--- config.mk ---
export PLATFORM = ihp-sg13g2
export DESIGN_NAME = mdio_master_flat
export DESIGN_NICKNAME = d
export VERILOG_FILES = /design/src/rtl/mdio_master_if.sv /design/src/rtl/mdio_master.sv /design/src/flat_wrapper.sv
export SDC_FILE = /design/constraint.sdc
export NUM_CORES = 1
export LEC_CHECK = 0
export BUFFER_PORTS_ARGS = -buffer_cell sg13g2_buf_4
export CAP_MARGIN = 20
export CORE_MARGIN = 20
export CORE_UTILIZATION = 35
export DETAILED_ROUTE_END_ITERATION = 16
export GPL_ROUTABILITY_DRIVEN = 0
export PLACE_DENSITY_LB_ADDON = 0.08
export REMOVE_ABC_BUFFERS = 1
export SETUP_SLACK_MARGIN = 0.4
export SLEW_MARGIN = 20
export SYNTH_ARGS = -nofsm -noshare
export SYNTH_HDL_FRONTEND = slang
export SYNTH_SLANG_ARGS = --single-unit
--- constraint.sdc ---
create_clock -name ACLK -period 1.6 [get_ports ACLK]
set_input_delay 0.32 -clock ACLK [delete_from_list [all_inputs] [get_ports ACLK]]
set_output_delay 0.32 -clock ACLK [all_outputs]
set_load 0.03 [all_outputs]
--- src/rtl/mdio_master_if.sv ---
`default_nettype none
// ============================================================================
//  Module   : mdio_master_if
//  Purpose  : Command/response bundle between a management host and the
//             MDIO master engine.
//  Revision : 1.0
// ============================================================================
interface mdio_master_if;
    logic        cmd_valid;
    logic        cmd_ready;
    logic        cmd_read;
    logic        cmd_phyad_en;
    logic [4:0]  cmd_phyad;
    logic [4:0]  cmd_regad;
    logic [15:0] cmd_wdata;
    logic        rsp_valid;
    logic [15:0] rsp_rdata;
    logic        rsp_err;

    modport master (
        output cmd_valid, cmd_read, cmd_phyad_en, cmd_phyad, cmd_regad, cmd_wdata,
        input  cmd_ready, rsp_valid, rsp_rdata, rsp_err
    );

    modport slave (
        input  cmd_valid, cmd_read, cmd_phyad_en, cmd_phyad, cmd_regad, cmd_wdata,
        output cmd_ready, rsp_valid, rsp_rdata, rsp_err
    );
endinterface
`default_nettype wire

--- src/rtl/mdio_master.sv ---
`default_nettype none
// ============================================================================
//  Module   : mdio_master
//  Purpose  : Clause-22 MDIO management master: one read or write frame
//             (preamble, header, turnaround, data, end bit) per command.
//  Revision : 1.0
// ============================================================================
module mdio_master #(
    parameter int         CLK_DIV     = 20,
    parameter logic [4:0] PHY_ADR_DEF = 5'h4
) (
    input  wire logic     ACLK,
    input  wire logic     ARESET,
    mdio_master_if.slave  cmd_if,
    output logic          MDC,
    output logic          MDIO_O,
    output logic          MDIO_OE,
    input  wire logic     MDIO_I
);

    typedef enum logic [2:0] {
        S_IDLE = 3'd0,
        S_PRE  = 3'd1,
        S_HDR  = 3'd2,
        S_TA   = 3'd3,
        S_DATA = 3'd4,
        S_END  = 3'd5
    } state_t;

    localparam logic [7:0] c_DIV_LAST = 8'(CLK_DIV - 1);

    state_t      r_state;
    state_t      w_state_nxt;
    logic [7:0]  r_div_cnt;
    logic        r_mdc;
    logic [5:0]  r_bit_cnt;
    logic        r_read;
    logic [29:0] r_tx;
    logic [15:0] r_rx;
    logic        r_ta_err;
    logic        r_rsp_valid;
    logic [15:0] r_rsp_rdata;
    logic        r_rsp_err;

    logic        w_accept;
    logic        w_bit_end;
    logic        w_sample;
    logic        w_last_bit;
    logic [5:0]  w_last_idx;
    logic [4:0]  w_phyad;

    assign w_accept  = cmd_if.cmd_valid && (r_state == S_IDLE);
    assign w_bit_end = (r_state != S_IDLE) && r_mdc && (r_div_cnt == c_DIV_LAST);
    assign w_sample  = (r_state != S_IDLE) && r_mdc && (r_div_cnt == 8'd0);
    assign w_phyad   = cmd_if.cmd_phyad_en ? cmd_if.cmd_phyad : PHY_ADR_DEF;

    always_comb begin
        w_last_idx = 6'd0;
        case (r_state)
            S_PRE:   w_last_idx = 6'd31;
            S_HDR:   w_last_idx = 6'd13;
            S_TA:    w_last_idx = 6'd1;
            S_DATA:  w_last_idx = 6'd15;
            default: w_last_idx = 6'd0;
        endcase
    end

    assign w_last_bit = (r_bit_cnt == w_last_idx);

    always_ff @(posedge ACLK) begin
        if (ARESET) begin
            r_state <= S_IDLE;
        end else begin
            r_state <= w_state_nxt;
        end
    end

    // Next state plus the pad drive; pad values are pure functions of the
    // registered state, so they only move when a new bit period starts.
    always_comb begin
        w_state_nxt = r_state;
        MDIO_O      = 1'b1;
        MDIO_OE     = 1'b0;
        case (r_state)
            S_IDLE: begin
                if (cmd_if.cmd_valid) w_state_nxt = S_PRE;
            end
            S_PRE: begin
                MDIO_OE = 1'b1;
                if (w_bit_end && w_last_bit) w_state_nxt = S_HDR;
            end
            S_HDR: begin
                MDIO_O  = r_tx[29];
                MDIO_OE = 1'b1;
                if (w_bit_end && w_last_bit) w_state_nxt = S_TA;
            end
            S_TA: begin
                if (!r_read) begin
                    MDIO_O  = (r_bit_cnt == 6'd0);
                    MDIO_OE = 1'b1;
                end
                if (w_bit_end && w_last_bit) w_state_nxt = S_DATA;
            end
            S_DATA: begin
                if (!r_read) begin
                    MDIO_O  = r_tx[29];
                    MDIO_OE = 1'b1;
                end
                if (w_bit_end && w_last_bit) w_state_nxt = S_END;
            end
            S_END: begin
                if (w_bit_end) w_state_nxt = S_IDLE;
            end
            default: w_state_nxt = S_IDLE;
        endcase
    end

    // Half-period divider: r_mdc is the MDC level, toggled every CLK_DIV cycles.
    always_ff @(posedge ACLK) begin
        if (ARESET) begin
            r_div_cnt <= 8'd0;
            r_mdc     <= 1'b0;
            r_bit_cnt <= 6'd0;
        end else if (w_accept) begin
            r_div_cnt <= 8'd0;
            r_mdc     <= 1'b0;
            r_bit_cnt <= 6'd0;
        end else if (r_state != S_IDLE) begin
            if (r_div_cnt == c_DIV_LAST) begin
                r_div_cnt <= 8'd0;
                r_mdc     <= ~r_mdc;
            end else begin
                r_div_cnt <= r_div_cnt + 8'd1;
            end
            if (w_bit_end) begin
                r_bit_cnt <= w_last_bit ? 6'd0 : r_bit_cnt + 6'd1;
            end
        end
    end

    // r_tx holds header then write data; it shifts only through HDR and DATA,
    // so write data is at the top of the register when DATA begins.
    always_ff @(posedge ACLK) begin
        if (ARESET) begin
            r_read      <= 1'b0;
            r_tx        <= 30'd0;
            r_rx        <= 16'd0;
            r_ta_err    <= 1'b0;
            r_rsp_valid <= 1'b0;
            r_rsp_rdata <= 16'd0;
            r_rsp_err   <= 1'b0;
        end else begin
            r_rsp_valid <= 1'b0;
            if (w_accept) begin
                r_read   <= cmd_if.cmd_read;
                r_tx     <= {2'b01, (cmd_if.cmd_read ? 2'b10 : 2'b01), w_phyad,
                             cmd_if.cmd_regad, cmd_if.cmd_wdata};
                r_ta_err <= 1'b0;
            end
            if (w_bit_end && ((r_state == S_HDR) || (r_state == S_DATA))) begin
                r_tx <= {r_tx[28:0], 1'b0};
            end
            if (w_sample && r_read) begin
                if ((r_state == S_TA) && (r_bit_cnt == 6'd1)) begin
                    r_ta_err <= MDIO_I;
                end
                if (r_state == S_DATA) begin
                    r_rx <= {r_rx[14:0], MDIO_I};
                end
            end
            if (w_bit_end && (r_state == S_END)) begin
                r_rsp_valid <= 1'b1;
                if (r_read) begin
                    r_rsp_rdata <= r_rx;
                    r_rsp_err   <= r_ta_err;
                end else begin
                    r_rsp_err   <= 1'b0;
                end
            end
        end
    end

    assign MDC              = r_mdc;
    assign cmd_if.cmd_ready = (r_state == S_IDLE);
    assign cmd_if.rsp_valid = r_rsp_valid;
    assign cmd_if.rsp_rdata = r_rsp_rdata;
    assign cmd_if.rsp_err   = r_rsp_err;

endmodule
`default_nettype wire

--- src/flat_wrapper.sv ---
// flat-port wrapper written by rule: the top's interface ports become plain ports
module mdio_master_flat 
#(
    parameter int         CLK_DIV     = 20,
    parameter logic [4:0] PHY_ADR_DEF = 5'h4
)
  (ACLK, ARESET, MDC, MDIO_O, MDIO_OE, MDIO_I, cmd_if_cmd_valid, cmd_if_cmd_read, cmd_if_cmd_phyad_en, cmd_if_cmd_phyad, cmd_if_cmd_regad, cmd_if_cmd_wdata, cmd_if_cmd_ready, cmd_if_rsp_valid, cmd_if_rsp_rdata, cmd_if_rsp_err);
  mdio_master_if cmd_if_i ();
  input  wire logic ACLK;
  input  wire logic ARESET;
  output logic MDC;
  output logic MDIO_O;
  output logic MDIO_OE;
  input  wire logic MDIO_I;
  input wire logic [$bits(cmd_if_i.cmd_valid)-1:0] cmd_if_cmd_valid;
  input wire logic [$bits(cmd_if_i.cmd_read)-1:0] cmd_if_cmd_read;
  input wire logic [$bits(cmd_if_i.cmd_phyad_en)-1:0] cmd_if_cmd_phyad_en;
  input wire logic [$bits(cmd_if_i.cmd_phyad)-1:0] cmd_if_cmd_phyad;
  input wire logic [$bits(cmd_if_i.cmd_regad)-1:0] cmd_if_cmd_regad;
  input wire logic [$bits(cmd_if_i.cmd_wdata)-1:0] cmd_if_cmd_wdata;
  output wire logic [$bits(cmd_if_i.cmd_ready)-1:0] cmd_if_cmd_ready;
  output wire logic [$bits(cmd_if_i.rsp_valid)-1:0] cmd_if_rsp_valid;
  output wire logic [$bits(cmd_if_i.rsp_rdata)-1:0] cmd_if_rsp_rdata;
  output wire logic [$bits(cmd_if_i.rsp_err)-1:0] cmd_if_rsp_err;
  assign cmd_if_i.cmd_valid = cmd_if_cmd_valid;
  assign cmd_if_i.cmd_read = cmd_if_cmd_read;
  assign cmd_if_i.cmd_phyad_en = cmd_if_cmd_phyad_en;
  assign cmd_if_i.cmd_phyad = cmd_if_cmd_phyad;
  assign cmd_if_i.cmd_regad = cmd_if_cmd_regad;
  assign cmd_if_i.cmd_wdata = cmd_if_cmd_wdata;
  assign cmd_if_cmd_ready = cmd_if_i.cmd_ready;
  assign cmd_if_rsp_valid = cmd_if_i.rsp_valid;
  assign cmd_if_rsp_rdata = cmd_if_i.rsp_rdata;
  assign cmd_if_rsp_err = cmd_if_i.rsp_err;
  mdio_master #(.CLK_DIV(CLK_DIV), .PHY_ADR_DEF(PHY_ADR_DEF)) u_core (.ACLK(ACLK), .ARESET(ARESET), .cmd_if(cmd_if_i), .MDC(MDC), .MDIO_O(MDIO_O), .MDIO_OE(MDIO_OE), .MDIO_I(MDIO_I));
endmodule
==> impl_summary.txt, run 1 <==
----------------------------------------------------
[Clock tree]
  Clock buffer count from CTS ... 17
  Clock edge transition at the registers on the reported setup and hold paths ... 30 ps
  Clk buf depth ... 2
  TritonCTS clock tree ... done
  H-tree level count ... 4
  Latest clock arrival within the worst-skew pair ... 300 ps
  Clock Root Buffer ... sg13g2_buf_8
  CTS sink count ... 84

[Worst setup path]
  Cell with the most instances on the worst path ... sg13g2_buf_1
  Cell chain of the critical path ... or2_1 > nor4_2 > buf_1 > buf_1 > buf_1 > buf_1 > buf_1 > buf_1 > buf_1 > buf_1 > buf_1 > nand4_1 > o21ai_1 > nor2b_1
  Startpoint types ... register
  Critical path required time ... 1770 ps
  Buffers & Inverters on Critical Path ... 9
  Worst reg2reg setup slack ... 10 ps
  Largest stage delay on the critical path ... 180 ps
  R2R cell count ... 14
  Cell with the largest stage delay on the worst path ... sg13g2_dfrbpq_2
  Start of the worst register-to-register path ... u_core.r_bit_cnt[2]
  Element type at the critical path end ... register
  Top Family by Delay on Critical Path ... buffers and inverters
  Critical-path maximum fanout ... 2
  Worst R2R End ... u_core.r_ta_err
  Critical path type ... register to register
  CP arrival ... 1760 ps

[Floorplanning]
  Core ar. ... 21200 sq um
  Taps Inserted ... 0
  Die boundary height ... 188 microns
  Starting utilization of the core area ... 36.0%
  Placement row count ... 38
  Num ports ... 54
  Chip width ... 188 microns
  Area of the die ... 35200 sq um

[GRT]
  Remaining global-route overflow ... 0
  Overall Global Routing Usage ... 5.72%
  Via count of the first global-routing pass ... 3844
  Pin count of the biggest net entering global routing ... 17
  Wire length of the first global-routing pass ... 23.6 mm
  Initial antenna violation count ... 0

[STA]
  Pins over their fanout limit ... 1
  Clock skew ... 5.44 ps
  Setup repair after global routing missed its margin ... yes
  Maximum clock frequency ... 629 MHz
  Final critical delay including setup and external delays ... 1590 ps
  Final setup fails ... 0
  Final count of pins violating max slew ... 0
  Number of hold violations in the final report ... 0
  Final period util ... 99.3%
  Relative max-transition margin ... 90.1%
  Worst slew pin tran ... 248 ps

[Synthesis]
  Post-synthesis cell type count ... 42
  FF+latch count, synth ... 84
  Top FF cell, synth ... sg13g2_dfrbpq_1
  Synth warnings ... 1
  Post-Syn Instances ... 445
  Portion of the post-synthesis area used by sequential elements ... 54.0%
  Post-synth design cell area ... 7620 sq um
  Post-synthesis area per instance ... 17.1 sq um

[Worst hold path]
  Class of the most critical hold timing path ... input pin to register
  Hold_sp ... MDIO_I
  Worst Hold Path EP ... u_core.r_rx[0]
  Cell depth of the worst hold path ... 3

[Route]
  Vias post-DR ... 3645
  DR iter-0 viols ... 157
  Number of design rule violations left after detail routing ... 0
  Number of optimization iterations in the first detailed-route pass ... 4
  Antenna-violating nets left ... 0
  Total wire length after detailed routing ... 15.0 mm
  Routed wirelength normalized by instance count ... 21.6 microns
  Vias per std cell ... 5.27

[Placed design]
  Post-Place Cell Area ... 8960 sq um
  HPWL after detailed placement ... 10.1 mm
  Placed cell count ... 596
  Count of input and output buffers ... 53

[Power]
  Maximum ir drop on the vdd rail ... 6.34 mV
  Leakage ... 0.683 uW
  P per Cell Area ... 463 nW/um^2

[Layout]
  Inserted Diodes ... 0
  Share of final-layout standard cells stronger than drive strength 1 ... 43.4%
  Filler-free cell count of the finished design ... 692
  Commonest non-fill, non-tap cells in the layout ... sg13g2_nand2_2, sg13g2_tiehi, sg13g2_dfrbpq_1
  Final layout net count ... 714
  Final core utilization ... 55.3%
  Post-Layout Inst Area ... 11700 sq um
  Relative area change from synthesis to final layout ... 53.5%
  Leading cell type in the layout, fill and taps excluded ... sg13g2_nand2_2

[Run]
  Reported max-cap violation count ... 0

[Outcome]
  Outcome ... complete, but fails checks
  Violations in the final reports ... fanout limit

----------------------------------------------------
-- state kept, by name, summed over array words and instances (netlist names), 3 cells and up --
signal,count
u_core.cmd_if.rsp_rdata,16
u_core.r_state,3
u_core.r_bit_cnt,6
u_core.r_tx,30
u_core.r_rx,16
u_core.r_div_cnt,8
-- cells in the mapped netlist (all sizes together) (2+ instances only) --
cell	number	area (sq um)
or2	5	47.2
xnor2	8	116
and4	3	45.4
nand2b	9	81.6
and2	10	92.5
mux2	4	74.4
nand3b	2	25.4
dfrbpq	84	4120
nor4	4	65.3
a221oi	7	102
a21o	2	25.4
o21ai	9	81.6
a21oi	65	644
inv	10	54.4
a22oi	24	260
nor2b	4	36.3
nor3	11	114
nand3	6	54.4
nor2	31	229
buf	29	370
nand2	104	798
xor2	7	102
-- cells by family after synthesis --
family	count (synthesis)	synth area share [%]
buffers and inverters	41	5.95
DFF	84	54.0
muxes	4	0.976
and+or+nand+nor	193	21.5
AOI/OAI and AO/OA	107	14.6
other	1	0.0952
xor gates and xnor gates	15	2.86
-- cell type report --
type | count | area [sq um]
fillers | 1165 | 9470
flip-flops and latches | 84 | 4130
multi-input cells | 319 | 3660
repair buffers | 166 | 2430
clock buffers | 17 | 749
tie cells | 84 | 610
clock inverters | 12 | 65.3
inverters | 10 | 56.2
-- worst reg2reg max path: cells and delay by family (launching register included) --
kind                   cells  stage delay (ps)
DFF                        1              180
and+or+nand+nor            4              510
AOI/OAI and AO/OA          1              120
buffers and inverters      9              660
-- stage by stage --
step / power [uW] / hold WS, ps / setup slack (ps) / setup TNS, ps
after global routing: 5570 / 191 / -154 / -230
after CTS: 5410 / 184 / 25.5 / 0
after detailed placement: 3140 / 289 / 109 / 0
final: 5410 / 204 / 11.0 / 0
after floorplan: 3030 / 264 / -194 / -3400
after global placement: 3140 / 284 / 153 / 0
-- power breakdown --
part	internal (uW)	switching, uW
logic	140	142
clock network	1520	695
registers	2900	19.1
-- how the worst max path moves through the flow --
stage,startpoint,end,cells after the start
finish,u_core.r_bit_cnt[2],u_core.r_ta_err,14
global route,u_core.r_bit_cnt[2],u_core.r_ta_err,14
CTS,u_core.r_bit_cnt[3],MDIO_O,7
detailed placement,u_core.r_div_cnt[2],u_core.r_tx[9],7
global placement,u_core.r_div_cnt[2],u_core.r_tx[11],7
floorplan,u_core.r_div_cnt[2],u_core.r_tx[26],6
-- layer usage --
metal,vias to the layer above,wire length [microns],share of wire [%],track usage (%)
Metal2,1604,8040,54,14.3
Metal4,0,475,3.2,0.101
Metal5,-,0,0,0
Metal3,62,6440,43,9.09
Metal1,1979,-,-,-
-- repair_timing --
item	CTS	global route
hold buffers	0	0
setup buffers	48	19
gates resized for setup	132	110
pin swaps	61	74
endpoints found under the setup margin	84	87
(Power assumes the default switching activity.)
==> run 2: changes to the inputs <==
--- a/config.mk
+++ b/config.mk
@@ -11,7 +11,7 @@
 export CORE_UTILIZATION = 35
 export DETAILED_ROUTE_END_ITERATION = 16
 export GPL_ROUTABILITY_DRIVEN = 0
-export PLACE_DENSITY_LB_ADDON = 0.08
+export PLACE_DENSITY = 0.61
 export REMOVE_ABC_BUFFERS = 1
 export SETUP_SLACK_MARGIN = 0.4
 export SLEW_MARGIN = 20
==> run 2 against run 1 <==
Against the previous run: the run still ends with fanout limit unresolved; die area is the same; via count grew 1.6%; largest power group unchanged; cell count shrank 0.58%; non-clock buffer count shrank 4; clock skew shrank 1.9 ps; largest cell class unchanged; cell area shrank 2.0%; clock power is essentially flat; sequential share of layout area grew 0.71 points; critical path type is now register to output port; fmax grew 6.3%.
==> impl_summary.txt, run 2 (synthesis gave the netlist of run 1 again) <==
----------------------------------------------------
[Route]
  Detailed-routed wire length on Metal3 ... 6.40 mm (-0.57%)
  Antenna-violating nets left ... 0 (unchanged)
  Vias per std cell ... 5.39 (+2.2%)
  Metal2 Wirelength ... 8.39 mm (+4.4%)
  Vias post-DR ... 3705 (+1.6%)
  Total length of routed Metal4 wires ... 454 microns (-4.4%)
  Routed wirelength normalized by instance count ... 22.2 microns (+2.6%)
  DR iter-0 viols ... 158 (+0.64%)
  Total wire length after detailed routing ... 15.2 mm (+2.0%)
  Number of optimization iterations in the first detailed-route pass ... 4 (unchanged)
  Number of design rule violations left after detail routing ... 0 (unchanged)

[Outcome]
  Violations in the final reports ... fanout limit
  Outcome ... complete, but fails checks

[Clock tree]
  H-tree level count ... 4 (unchanged)
  CTS sink count ... 84 (unchanged)
  TritonCTS clock tree ... done
  Clk buf depth ... 2 (unchanged)
  Clock edge transition at the registers on the reported setup and hold paths ... 30 ps (about the same)
  Clock buffer count from CTS ... 17 (unchanged)
  Latest clock arrival within the worst-skew pair ... 290 ps (about the same)
  Clock Root Buffer ... sg13g2_buf_8

[Power]
  Total power of the final layout ... 5420 uW (+0.18%)
  Maximum ir drop on the vdd rail ... 5.23 mV (-18%)
  Fraction of power consumed by combinational cells ... 5.5% (+0.3 points)
  Sw Pwr ... 857 uW (about the same)
  Leakage ... 0.693 uW (+1.5%)
  P per Cell Area ... 473 nW/um^2 (+2.2%)
  Flop pwr share ... 53.8% (about the same)
  Sw Share ... 15.8% (-0.018 points)
  Portion of total power attributed to the clock network ... 40.7% (-0.2 points)
  Cell internal power dissipation ... 4560 uW (+0.20%)

[Floorplanning]
  Num ports ... 54 (unchanged)
  Die boundary height ... 188 microns (unchanged)
  Core ar. ... 21200 sq um (unchanged)
  Taps Inserted ... 0 (unchanged)
  Chip width ... 188 microns (unchanged)
  Placement row count ... 38 (unchanged)
  Area of the die ... 35200 sq um (unchanged)
  Starting utilization of the core area ... 36.0% (unchanged)

[Layout]
  Leading cell type in the layout, fill and taps excluded ... sg13g2_tiehi
  Number of flip-flops under the largest register name ... 30 (unchanged)
  Most flops, register ... u_core.r_tx
  Filler-free cell count of the finished design ... 688 (-0.58%)
  Post-Layout Inst Area ... 11500 sq um (-2.0%)
  Commonest non-fill, non-tap cells in the layout ... sg13g2_tiehi, sg13g2_dfrbpq_1, sg13g2_nand2_2
  Share of final-layout standard cells stronger than drive strength 1 ... 40.7% (-2.7 points)
  Relative area change from synthesis to final layout ... 50.4%
  Inserted Diodes ... 0 (unchanged)
  Final layout net count ... 710 (-0.56%)

[STA]
  Final period util ... 93.4% (-5.9 points)
  Summed negative setup slack over all endpoints ... 0 ps (unchanged)
  Setup repair after global routing missed its margin ... yes
  Pins over their fanout limit ... 1 (unchanged)
  Worst slew pin tran ... 256 ps (+7.57 ps)
  Final setup fails ... 0 (unchanged)
  Worst-case hold slack ... 198 ps (-6.04 ps)
  Final count of pins violating max slew ... 0 (unchanged)
  Final critical delay including setup and external delays ... 1490 ps (-94.6 ps)
  Number of hold violations in the final report ... 0 (unchanged)
  Relative max-transition margin ... 89.8% (-0.30 points)
  Maximum clock frequency ... 669 MHz (+6.3%)
  Clock skew ... 3.57 ps (-1.87 ps)

[Worst setup path]
  Worst reg2reg setup slack ... 150 ps (+140 ps)
  Element type at the critical path end ... output port
  CP arrival ... 1170 ps (-590 ps)
  Startpoint types ... register
  Critical path required time ... 1280 ps (-490 ps)
  End point of the critical path ... MDIO_O
  Critical path type ... register to output port
  R2R cell count ... 12 (-2)
  Start of the worst register-to-register path ... u_core.r_bit_cnt[3]
  Critical-path maximum fanout ... 2 (unchanged)
  Worst R2R End ... u_core.r_ta_err
  Start point of the critical path ... u_core.r_bit_cnt[3]

[Run]
  Reported max-cap violation count ... 0 (unchanged)

[GRT]
  Pin count of the biggest net entering global routing ... 17 (unchanged)
  Overall Global Routing Usage ... 5.63% (-0.091 points)
  Wire length of the first global-routing pass ... 23.1 mm (-2.2%)
  Via count of the first global-routing pass ... 3798 (-1.2%)
  Initial antenna violation count ... 0 (unchanged)
  Remaining global-route overflow ... 0 (unchanged)

[Placed design]
  Placed cell count ... 598 (+0.34%)
  HPWL after detailed placement ... 10.3 mm (+2.5%)
  Count of input and output buffers ... 53 (unchanged)
  Post-Place Cell Area ... 8990 sq um (+0.43%)

[Worst hold path]
  Class of the most critical hold timing path ... input pin to register

----------------------------------------------------
==> run 2: metal layers <==
| metal | vias up | share of wire (%) | track usage (%) |
|---|---|---|---|
| Metal5 | - | 0 | 0 |
| Metal1 | 1980 | - | - |
| Metal4 | 0 | 3.0 | 0.113 |
| Metal3 | 63 | 42 | 8.97 |
| Metal2 | 1662 | 55 | 14.0 |
==> run 2: what timing repair did <==
item                                   CTS  global route
endpoints found under the hold margin    0             0
gates cloned                             0             0
pin swaps                               37            51
setup endpoints to repair               74            84
hold buffers                             0             0
setup buffers                           42            19
resized for setup                       80           125
==> run 2: critical path: stages, from the launching register on <==
cell and delay [ps]:
sg13g2_dfrbpq_2 180, sg13g2_or2_1 130, sg13g2_nor4_2 130, sg13g2_a21oi_1 100, sg13g2_nand2_1 50, sg13g2_o21ai_1 50
sg13g2_a22oi_1 100, sg13g2_buf_4 140
==> run 2: cell type report <==
| class | instances | area, sq um |
|---|---|---|
| multi-input combinational | 319 | 3590 |
| fill | 1170 | 9700 |
| clock inverter | 12 | 65.3 |
| timing repair buffer | 162 | 2270 |
| tie | 84 | 610 |
| sequential | 84 | 4130 |
| clock buffer | 17 | 749 |
| inverter | 10 | 56.2 |
==> run 2: stage by stage <==
step	setup slack, ps	utilization [%]
floorplan	-194	-
global placement	194	42.5
detailed placement	155	42.5
CTS	84.1	50.3
global route	-14.9	54.2
finish	106	54.2
==> run 2: worst min-delay path by stage <==
stage	slack (ps)	endpoint	start	cells after the start
after floorplan	260	u_core.r_tx[27]	u_core.r_tx[27]	2
after global placement	280	u_core.r_tx[27]	u_core.r_tx[27]	2
after detailed placement	280	u_core.r_tx[27]	u_core.r_tx[27]	2
after CTS	170	u_core.cmd_if.rsp_rdata[1]	ARESET	2
after global routing	170	u_core.cmd_if.rsp_rdata[1]	ARESET	2
final	200	u_core.cmd_if.rsp_rdata[1]	ARESET	2
==> run 2: power groups by stage <==
stage | combinational (uW) | clock, uW | sequential, uW
CTS | 239 | 2250 | 2910
floorplan | 94.0 | 0 | 2940
global route | 324 | 2340 | 2920
detailed placement | 201 | 0 | 2940
global placement | 199 | 0 | 2940
finish | 297 | 2210 | 2920
